===== config.mk =====
export PLATFORM = asap7
export DESIGN_NAME = regfile_wr_ctrl
export DESIGN_NICKNAME = d
export VERILOG_FILES = /design/src/rtl/regfile_wr_ctrl.sv
export SDC_FILE = /design/constraint.sdc
export NUM_CORES = 1
export LEC_CHECK = 0
export BUFFER_PORTS_ARGS = -buffer_cell BUFx2_ASAP7_75t_R
export CAP_MARGIN = 5
export CELL_PAD_IN_SITES_DETAIL_PLACEMENT = 1
export CELL_PAD_IN_SITES_GLOBAL_PLACEMENT = 1
export CORE_ASPECT_RATIO = 1.1
export CORE_MARGIN = 1.2
export CORE_UTILIZATION = 46
export CORNER = WC
export CTS_CLUSTER_SIZE = 24
export DETAILED_ROUTE_END_ITERATION = 7
export PLACE_DENSITY = 0.9
export SLEW_MARGIN = 25
export SYNTH_ARGS = -nofsm -noshare
export SYNTH_HDL_FRONTEND = slang
export SYNTH_SLANG_ARGS = --single-unit
export TNS_END_PERCENT = 10

===== constraint.sdc =====
# times in ps, capacitances in fF
create_clock -name clk -period 870 [get_ports clk]
set_input_delay 130.5 -clock clk [delete_from_list [all_inputs] [get_ports clk]]
set_output_delay 130.5 -clock clk [all_outputs]
set_load 5 [all_outputs]

===== src/rtl/regfile_wr_ctrl.sv =====
// Write-port arbiter for the register file. The pipeline writeback always
// owns the port when it asks for it; a single long-latency result is parked
// in a one-entry holding buffer and drained on the first free cycle. A
// 32-bit scoreboard tracks destinations whose LU result is still
// outstanding, so decode can stall and issue can avoid WAW hazards. If the
// parked result waits too long, pipe_hold asks the pipeline to leave one
// cycle free.
module regfile_wr_ctrl #(
    parameter int REG_WIDTH = 32,
    parameter int MAX_WAIT  = 4
) (
    input  logic                 clk,
    input  logic                 reset,
    input  logic                 pipe_wr_en,
    input  logic [4:0]           pipe_rd,
    input  logic [REG_WIDTH-1:0] pipe_din,
    input  logic                 issue_valid,
    input  logic [4:0]           issue_rd,
    output logic                 issue_ready,
    input  logic                 lu_valid,
    input  logic [4:0]           lu_rd,
    input  logic [REG_WIDTH-1:0] lu_din,
    output logic                 lu_ready,
    input  logic [4:0]           chk_rs1,
    input  logic [4:0]           chk_rs2,
    input  logic [4:0]           chk_rd,
    output logic                 stall,
    output logic                 pipe_hold,
    output logic                 rf_reg_write,
    output logic [4:0]           rf_rd,
    output logic [REG_WIDTH-1:0] rf_rd_din,
    output logic                 err
);

    typedef enum logic [1:0] {
        EMPTY = 2'd0,
        WAIT  = 2'd1,
        FORCE = 2'd2
    } state_t;

    state_t               state;
    state_t               state_next;
    logic [3:0]           wait_cnt;
    logic [3:0]           wait_cnt_next;
    logic                 err_next;
    logic [31:0]          busy;
    logic [31:0]          busy_next;
    logic [4:0]           buf_rd;
    logic [REG_WIDTH-1:0] buf_din;
    logic                 buf_valid;
    logic                 accept;
    logic                 drain;

    // The buffer is occupied exactly when the FSM is out of EMPTY.
    assign buf_valid   = (state != EMPTY);
    assign lu_ready    = ~buf_valid;
    assign accept      = lu_valid & lu_ready;
    assign drain       = buf_valid & ~pipe_wr_en;
    assign pipe_hold   = (state == FORCE);
    // No bypass: a clear happening this cycle does not free issue yet.
    assign issue_ready = ~busy[issue_rd];
    assign stall       = ((chk_rs1 != 5'd0) & busy[chk_rs1])
                       | ((chk_rs2 != 5'd0) & busy[chk_rs2])
                       | ((chk_rd  != 5'd0) & busy[chk_rd]);

    // Write-port mux: pipeline first, then buffered LU result, else idle zeros.
    always_comb begin
        rf_reg_write = 1'b0;
        rf_rd        = 5'd0;
        rf_rd_din    = '0;
        if (pipe_wr_en) begin
            rf_reg_write = 1'b1;
            rf_rd        = pipe_rd;
            rf_rd_din    = pipe_din;
        end else if (buf_valid) begin
            rf_reg_write = 1'b1;
            rf_rd        = buf_rd;
            rf_rd_din    = buf_din;
        end
    end

    // Scoreboard update: clear on drain, set on accepted issue (x0 never set).
    always_comb begin
        busy_next = busy;
        if (drain) begin
            busy_next[buf_rd] = 1'b0;
        end
        if (issue_valid && issue_ready && (issue_rd != 5'd0)) begin
            busy_next[issue_rd] = 1'b1;
        end
        busy_next[0] = 1'b0;
    end

    // Buffer FSM next state, wait counter and sticky protocol error.
    always_comb begin
        state_next    = state;
        wait_cnt_next = wait_cnt;
        err_next      = err;
        case (state)
            EMPTY: begin
                if (accept) begin
                    state_next    = WAIT;
                    wait_cnt_next = 4'd0;
                end
            end
            WAIT: begin
                if (drain) begin
                    state_next    = EMPTY;
                    wait_cnt_next = 4'd0;
                end else if (wait_cnt == 4'(MAX_WAIT - 1)) begin
                    state_next = FORCE;
                end else if (wait_cnt != 4'hF) begin
                    wait_cnt_next = wait_cnt + 4'd1;
                end
            end
            FORCE: begin
                if (drain) begin
                    state_next    = EMPTY;
                    wait_cnt_next = 4'd0;
                end else begin
                    // Pipeline wrote while told to hold: flag it, keep holding.
                    err_next = 1'b1;
                end
            end
            default: begin
                state_next    = EMPTY;
                wait_cnt_next = 4'd0;
            end
        endcase
    end

    // Control state registers with asynchronous reset.
    always_ff @(posedge clk or posedge reset) begin
        if (reset) begin
            state    <= EMPTY;
            wait_cnt <= 4'd0;
            err      <= 1'b0;
            busy     <= 32'd0;
        end else begin
            state    <= state_next;
            wait_cnt <= wait_cnt_next;
            err      <= err_next;
            busy     <= busy_next;
        end
    end

    // Holding-buffer payload; validity lives in the FSM, so no reset needed.
    always_ff @(posedge clk) begin
        if (accept) begin
            buf_rd  <= lu_rd;
            buf_din <= lu_din;
        end
    end

endmodule


==> flow_summary.json, run 1 <==
{
  "synthXorXnorAreaFrac_pct": 0.2053,
  "yosys.area.top_type": "DFFASRHQNx1",
  "slew_viol_final": 0,
  "track_usage_pct": 10.02,
  "clock.fmax_mhz": 1469,
  "route.m3.wl_um": 996,
  "area_growth_pct": 17.79,
  "path_depth": 7,
  "synth_comb_area_leader": "compound AO/OA/AOI/OAI gates",
  "power.total_mw": 0.4667,
  "arrival_ps": 550,
  "worstSkewPairLatency_ps": 94,
  "cts_buffers": 9,
  "worstRegToRegCells": 9,
  "diodes": 0,
  "synth_compound_area_share_pct": 32.89,
  "path_common_cell": "BUFx2",
  "drt-total-wl_um": 2015,
  "synth_cell_type_count": 27,
  "max_slew_margin_pct": 32.32,
  "synthSimpleGateAreaFrac_pct": 25.61,
  "netlist_top_cells_area": "DFFASRHQNx1, DFFHQNx1, NAND2x1",
  "skew_ps": 7.214,
  "via_per_inst": 7.167,
  "routed-via-count": 6508,
  "tritoncts": "done",
  "synth_top_area_share_pct": 18.44,
  "drc_errors": 0,
  "critical_path.max_fanout": 18,
  "final.setup.tns_ps": 0,
  "cts_setup_buffers": 0,
  "cts_resized": 0,
  "die_x_um": 14.83,
  "wl_m2_um": 703,
  "finalCriticalPeriod_ps": 680.6,
  "critPathMaxStageDelay_ps": 134,
  "drt_iter0_drc": 218,
  "drive_gt1_share_pct": 32.80,
  "start_util_pct": 46.79,
  "crit_buf_inv": 4,
  "ys_warn_count": 1,
  "firstDrtPassIters": 4,
  "synthArstFlopShare_pct": 50.67,
  "dieArea_um2": 238.2,
  "grt_pass1_wl_um": 3156,
  "yosysSeqAreaShare_pct": 32.25,
  "max_cap_viol_count": 0,
  "dp_hpwl_um": 1613,
  "yosysMostFrequentCell": "NAND2x1",
  "design_area_um2": 92.01,
  "path_class": "reg2out",
  "yosys-top-cells-count": "NAND2x1, AO21x1, NOR2x1",
  "row_count": 50,
  "syn_area_um2": 78.12,
  "finalSetupViolCount": 0,
  "cts_sinks": 75,
  "synthCells": 654,
  "m4_wirelength_um": 232,
  "end_kind": "output pin",
  "dieHeight_um": 16.07,
  "cts_root_buf": "BUFx4",
  "io_buffers": 141,
  "cts.reportedPaths.clkPinSlew_ps": 39,
  "grt_max_degree": 75,
  "synth-adder-area-share_pct": 0,
  "tightest_slew_ps": 216.6,
  "htree_levels": 3,
  "grt_overflow": 0,
  "yosys_most_used_dff": "DFFASRHQNx1",
  "hold_class": "in2async",
  "io_pins": 142,
  "cp.required_ps": 740,
  "outcome": "finished, final reports clean",
  "fin_nets": 902,
  "clk_path_buf_depth": 2,
  "drtAntennaViolNets": 0,
  "gp_congestion": 0.5927,
  "core_area_um2": 166.9,
  "path_cells": "NAND2x1, BUFx4f, BUFx6f, BUFx2, AO21x1, OA21x2, BUFx2",
  "place_area_um2": 89.23,
  "peakVddDrop_mv": 1.370,
  "grt_pass1_vias": 6459,
  "wl_per_cell_um": 2.219,
  "crit_family": "buffers and inverters",
  "synth_area_per_cell_um2": 0.1194,
  "p_per_area_mw_per_mm2": 5072,
  "slowest_stage": "DFFASRHQNx1",
  "power_leakage_nw": 886.7,
  "synth_seq_cells": 75,
  "rsz0062_at_grt": "false",
  "hold_viol": 0,
  "cts_hold_buf": 0,
  "finalCritPeriodShare_pct": 78.24,
  "worstSetupStartpointType": "flip-flop"
}
-- power breakdown --
group	switching (mW)	internal, mW
logic	0.112	0.103
clock network	0.0296	0.0345
registers	0.0439	0.142
-- layer usage --
layer	part of all wire [%]	GRT usage [%]	vias up
M1	-	-	2535
M2	35	19.85	3500
M3	49	20.70	389
M4	12	4.965	84
M5	4.1	3.309	0
M6	0	0	0
M7	0	0	-
-- area by class of cell --
| cell class | count | area [µm²] |
|---|---|---|
| Clock buffer | 11 | 1.793 |
| Clock inverter | 5 | 0.3791 |
| Fill cell | 1292 | 74.93 |
| Inverter | 65 | 2.858 |
| Multi-Input combinational cell | 464 | 45.85 |
| Sequential cell | 75 | 25.19 |
| Tap cell | 100 | 2.916 |
| Tie cell | 38 | 1.662 |
| Timing Repair Buffer | 150 | 11.36 |
-- through the flow --
stage | worst slack [ps] | hold slack [ps] | instances | utilization [%]
after floorplan | 290.0 | 96.75 | 691 | -
after global placement | 194.5 | 98.29 | 888 | 53.45
after detailed placement | 178.5 | 99.76 | 888 | 53.45
after CTS | 158.1 | 46.08 | 904 | 54.75
after global routing | 161.7 | 42.25 | 908 | 55.12
final | 189.4 | 48.27 | 908 | 55.12
-- worst paths after layout --
path                            start            end  slack (ps)
min in group clk           lu_din[23]    buf_din[23]          63
hold reg to reg                   err            err          99
setup reg to reg             busy[23]       busy[16]         286
hold / removal                  reset    wait_cnt[3]          48
max in group asynchronous       reset        busy[6]         670
setup / recovery             state[1]  rf_rd_din[12]         189
-- cell families (layout without fill, tap and decap cells) --
logic type             after synthesis  in the layout
other                                1             38
AND/OR/NAND/NOR                    226            226
XOR/XNOR                             1              1
AO/OA/AOI/OAI                      237            237
flip-flops                          75             75
buffers and inverters              114            231
-- sequential cells by signal (all words and copies together) (netlist names) --
register / cells
buf_din: 32
buf_rd: 5
busy: 31
err: 1
state: 2
wait_cnt: 4
-- layout by cell type, fill, tap and decap left out, drive strengths merged, types with 27 or more instances in the layout --
cell / synthesis / routed
OA21: 27 / 27
DFFASRHQN: 38 / 38
NOR2: 76 / 76
AO21: 76 / 76
DFFHQN: 37 / 37
TIEHI: 1 / 38
OAI21: 27 / 27
NAND2: 91 / 91
AO22: 33 / 33
BUF: 49 / 161
OA211: 60 / 60
INV: 65 / 70
(Power assumes the default switching activity.)
==> run 2, diff against run 1 <==
Settings changed: ABC_AREA from default to 1, CORE_UTILIZATION 46 to 39, PLACE_DENSITY 0.9 to 0.81.
Clock period 870 ps to 614 ps, I/O delays scaled along.
==> flow_summary.json, run 2 <==
{
  "final_common_cell": "BUFx2",
  "cp.required_ps": 522,
  "r2r_slack_ps": 147,
  "dieArea_um2": 296.6,
  "final_cell_mix": "BUFx2, INVx1, NOR2x1",
  "worstSkewPairLatency_ps": 96,
  "io_pins": 142,
  "grt_pass1_wl_um": 3439,
  "synth_seq_cells": 75,
  "power.total_mw": 0.5385,
  "diodes": 0,
  "critical_path.max_fanout": 21,
  "drc_errors": 0,
  "yosysSeqAreaShare_pct": 29.41,
  "fillers": 1555,
  "netlist_top_cells_area": "DFFASRHQNx1, DFFHQNx1, NOR2x1",
  "arrival_ps": 492,
  "cts_buffers": 9,
  "area_growth_pct": 17.38,
  "drt-total-wl_um": 2233,
  "ys_warn_count": 1,
  "slowest_stage": "DFFASRHQNx1",
  "path_class": "reg2out",
  "tritoncts": "done",
  "firstDrtPassIters": 4,
  "drive_gt1_share_pct": 23.68,
  "die_x_um": 16.53,
  "finalCritPeriodShare_pct": 95.18,
  "tightest_slew_ps": 210.3,
  "row_count": 57,
  "track_usage_pct": 9.097,
  "r2r-start": "state[1]",
  "stdcell_count": 1026,
  "max_cap_viol_count": 0,
  "power_leakage_nw": 948.8,
  "reg2reg_to": "busy[1]",
  "grt_overflow": 0,
  "drtAntennaViolNets": 0,
  "skew_ps": 7.210,
  "synth_area_per_cell_um2": 0.1151,
  "slew_viol_final": 0,
  "via_per_inst": 6.656,
  "yosysMostFrequentCell": "INVx1",
  "rsz0062_at_grt": "false",
  "clock.fmax_mhz": 1711,
  "gp_congestion": 0.5567,
  "max_slew_margin_pct": 34.27,
  "end_kind": "output pin",
  "io_buffers": 141,
  "p_per_area_mw_per_mm2": 5356,
  "cts_sinks": 75,
  "synthArstFlopShare_pct": 50.67,
  "multiInputGateArea_um2": 50.30,
  "cts_hold_buf": 0,
  "largest_register_ffs": 32,
  "place_area_um2": 98.17,
  "drt_iter0_drc": 215,
  "cts.reportedPaths.clkPinSlew_ps": 39,
  "design_area_um2": 100.5,
  "worstSetupStartpointType": "flip-flop",
  "grt_pass1_vias": 6812,
  "yosys_most_used_dff": "DFFASRHQNx1",
  "setup.worst_path.start": "state[1]",
  "hold_slack_ps": 21.69,
  "outcome": "finished, final reports clean",
  "htree_levels": 3,
  "cp-endpoint": "rf_rd[0]",
  "synthCells": 744,
  "finalSetupViolCount": 0,
  "dp_hpwl_um": 1781,
  "worstRegToRegCells": 7,
  "grt_max_degree": 48,
  "fin_nets": 1006,
  "path_cells": "AND2x2, NOR2x1, BUFx4, NAND2x1, OA21x2, INVx1, BUFx2",
  "reg.largest.list": "buf_din: 32 flops, busy: 31 flops, buf_rd: 5 flops",
  "synth_top_area_share_pct": 16.82,
  "cts_resized": 0,
  "dieHeight_um": 17.94,
  "finalCriticalPeriod_ps": 584.4,
  "synth_cell_type_count": 28,
  "critPathMaxStageDelay_ps": 113,
  "cts_root_buf": "BUFx4",
  "dp.cells": 1010,
  "yosys-top-cells-count": "INVx1, NOR2x1, AO21x1",
  "peakVddDrop_mv": 1.407,
  "syn_area_um2": 85.66,
  "hold_class": "in2async",
  "final.setup.tns_ps": 0,
  "seq_area_um2": 25.19,
  "start_util_pct": 39.64,
  "core_area_um2": 216.1,
  "cts_setup_buffers": 0,
  "yosys.area.top_type": "DFFASRHQNx1",
  "wl_per_cell_um": 2.176,
  "hold_viol": 0,
  "largest-register": "buf_din",
  "routed-via-count": 6829,
  "clk_path_buf_depth": 2
}
run 2: area by class of cell:
cell class,count,share of cell area (%)
clock buffer,11,1.465
sequential,75,25.06
tap,114,3.306
timing repair buffer,158,11.70
inverter,134,5.902
multi-input combinational,491,50.03
tie,38,1.653
clock inverter,5,0.8846
run 2: power breakdown:
part / switching, mW / total (mW) / internal [mW]
Sequential: 0.0586 / 0.225 / 0.166
Combinational: 0.129 / 0.229 / 0.0995
Clock: 0.0449 / 0.0846 / 0.0396
Total: 0.232 / 0.539 / 0.305
run 2: worst min path at each step:
stage | start | end | depth (start not counted)
finish | reset | busy[4] | 2
global route | lu_din[20] | buf_din[20] | 2
CTS | lu_din[29] | buf_din[29] | 2
detailed placement | wait_cnt[2] | wait_cnt[2] | 1
global placement | wait_cnt[2] | wait_cnt[2] | 1
floorplan | wait_cnt[2] | wait_cnt[2] | 1
run 2: cells by family after synthesis:
group / Yosys count / share of synthesized area [%]
xor gates and xnor gates: 1 / 0.1872
buffers and inverters: 177 / 11.81
other: 1 / 0.05106
AOI/OAI and AO/OA: 265 / 34.60
DFF: 75 / 29.41
and+or+nand+nor: 225 / 23.93
run 2: through the flow:
step | util, % | setup WS [ps]
after detailed placement | 45.43 | 73.61
after CTS | 46.53 | 14.81
after global routing | 46.53 | 5.115
after floorplan | - | 103.8
after global placement | 45.43 | 78.53
final | 46.53 | 29.61
run 2: routing by layer:
metal  part of all wire, %  vias up  GRT usage, %  routed length, µm
M4                     8.1      117         2.918                181
M7                       0        -             0                  0
M3                      51      342         19.56               1143
M6                       0        0             0                  0
M5                     6.9        0         4.548                154
M2                      34     3669         17.31                753
M1                       -     2701             -                  -
run 2: critical path: cells and delay by family, from the launching register on:
| kind | cells | cell delay (ps) |
|---|---|---|
| buffers and inverters | 3 | 124 |
| flip-flops | 1 | 113 |
| AO/OA/AOI/OAI | 1 | 39 |
| AND/OR/NAND/NOR | 3 | 121 |
==> run 3, diff against run 2 <==
Settings changed: CTS_BUF_LIST from default to BUFx2_ASAP7_75t_R BUFx4_ASAP7_75t_R BUFx8_ASAP7_75t_R.
==> flow_summary.json, run 3 (same netlist as run 2, synthesis figures left out) <==
{
  "max_slew_margin_pct": 34.06,
  "cts_resized": 0,
  "cts_hold_buf": 0,
  "rsz0062_at_grt": "false",
  "fin_util_pct": 46.40,
  "drc_errors": 0,
  "multiInputGateArea_um2": 50.30,
  "dp.cells": 1010,
  "finalCritPeriodShare_pct": 95.31,
  "grt_max_degree": 48,
  "cts_sinks": 75,
  "worstSkewPairLatency_ps": 96,
  "io_pins": 142,
  "final_cell_mix": "BUFx2, INVx1, NOR2x1",
  "area_growth_pct": 17.04,
  "htree_levels": 3,
  "critical_path.max_fanout": 21,
  "path_class": "reg2out",
  "cts_setup_buffers": 0,
  "r2r-start": "state[1]",
  "routed-via-count": 6749,
  "dieHeight_um": 17.94,
  "firstDrtPassIters": 4,
  "cts.reportedPaths.clkPinSlew_ps": 39,
  "clock.fmax_mhz": 1709,
  "tightest_slew_ps": 211.0,
  "clk_path_buf_depth": 2,
  "reg2reg_to": "busy[1]",
  "track_usage_pct": 9.116,
  "p_per_area_mw_per_mm2": 5266,
  "route.m3.wl_um": 1146,
  "arrival_ps": 493,
  "drt_iter0_drc": 207,
  "end_kind": "output pin",
  "m4_wirelength_um": 169,
  "seq_area_um2": 25.19,
  "r2r_slack_ps": 145,
  "drive_gt1_share_pct": 23.68,
  "hold_viol": 0,
  "grt_pass1_vias": 6798,
  "worstSetupStartpointType": "flip-flop",
  "power_leakage_nw": 941.8,
  "skew_ps": 7.706,
  "tritoncts": "done",
  "cts_buffers": 9,
  "slew_viol_final": 0,
  "outcome": "finished, final reports clean",
  "grt_overflow": 0,
  "io_buffers": 141,
  "dp_hpwl_um": 1781,
  "die_x_um": 16.53,
  "drt-total-wl_um": 2228,
  "hold_slack_ps": 21.85,
  "dieArea_um2": 296.6,
  "peakVddDrop_mv": 1.377,
  "start_util_pct": 39.64,
  "grt_pass1_wl_um": 3439,
  "wl_m2_um": 755,
  "drtAntennaViolNets": 0,
  "wl_per_cell_um": 2.172,
  "fillers": 1561,
  "largest_register_ffs": 32,
  "largest-register": "buf_din",
  "worstRegToRegCells": 7,
  "cp.required_ps": 522,
  "row_count": 57,
  "finalCriticalPeriod_ps": 585.2,
  "stdcell_count": 1026,
  "max_cap_viol_count": 0,
  "cts_root_buf": "BUFx4",
  "setup.worst_path.start": "state[1]",
  "gp_congestion": 0.5567,
  "via_per_inst": 6.578,
  "diodes": 0,
  "final.setup.tns_ps": 0,
  "final_common_cell": "BUFx2",
  "fin_nets": 1006,
  "hold_class": "in2async",
  "core_area_um2": 216.1,
  "finalSetupViolCount": 0,
  "reg.largest.list": "buf_din: 32 flops, busy: 31 flops, buf_rd: 5 flops"
}
==> run 3: cell count changes in the layout (fill, tap and decap cells not counted) <==
cell	delta
BUFx24	-1
BUFx4f	-1
BUFx8	+1
INVx4	+1
==> run 3: how the worst max path moves through the flow <==
stage	to	slack, ps	depth (start not counted)
2_1_floorplan	stall	104	10
3_3_place_gp	busy[20]	79	11
3_5_place_dp	busy[13]	74	11
4_1_cts	rf_rd[0]	14	7
5_1_grt	rf_rd[0]	4	7
6_report	rf_rd[0]	29	7
==> run 3: worst max-delay path, stage by stage (launching register included) <==
cell	delay [ps]
DFFASRHQNx1	113
AND2x2	54
NOR2x1	21
BUFx4	71
NAND2x1	46
OA21x2	39
INVx1	12
BUFx2	40
==> run 3: per-stage QoR <==
step	total power [mW]	setup slack [ps]	area, µm²
6_report	0.5279	28.82	100.3
5_1_grt	0.5481	4.105	100.3
4_1_cts	0.5298	14.17	100.2
3_5_place_dp	0.4577	73.61	98.17
3_3_place_gp	0.4547	78.53	98.17
2_1_floorplan	0.4052	103.8	87.28
==> run 3: power breakdown <==
part           leakage, nW  internal [mW]  switching [mW]  total (mW)
Sequential             214          0.166          0.0583       0.225
Clock                 27.2         0.0295          0.0449      0.0745
Combinational          701         0.0995           0.129       0.229
==> run 3: area by class of cell <==
class | instances | share of cell area (%)
Multi-Input combinational cell | 491 | 50.17
Sequential cell | 75 | 25.13
Timing Repair Buffer | 158 | 11.74
Inverter | 134 | 5.919
Tap cell | 114 | 3.316
Tie cell | 38 | 1.658
Clock buffer | 10 | 1.091
Clock inverter | 6 | 0.9744
==> run 3: metal layers <==
metal / part of all wire [%] / global-route usage [%] / vias up
M5: 7.0 / 4.671 / 0
M1: - / - / 2701
M6: 0 / 0 / 0
M2: 34 / 17.29 / 3631
M3: 51 / 19.57 / 301
M7: 0 / 0 / -
M4: 7.6 / 2.918 / 116
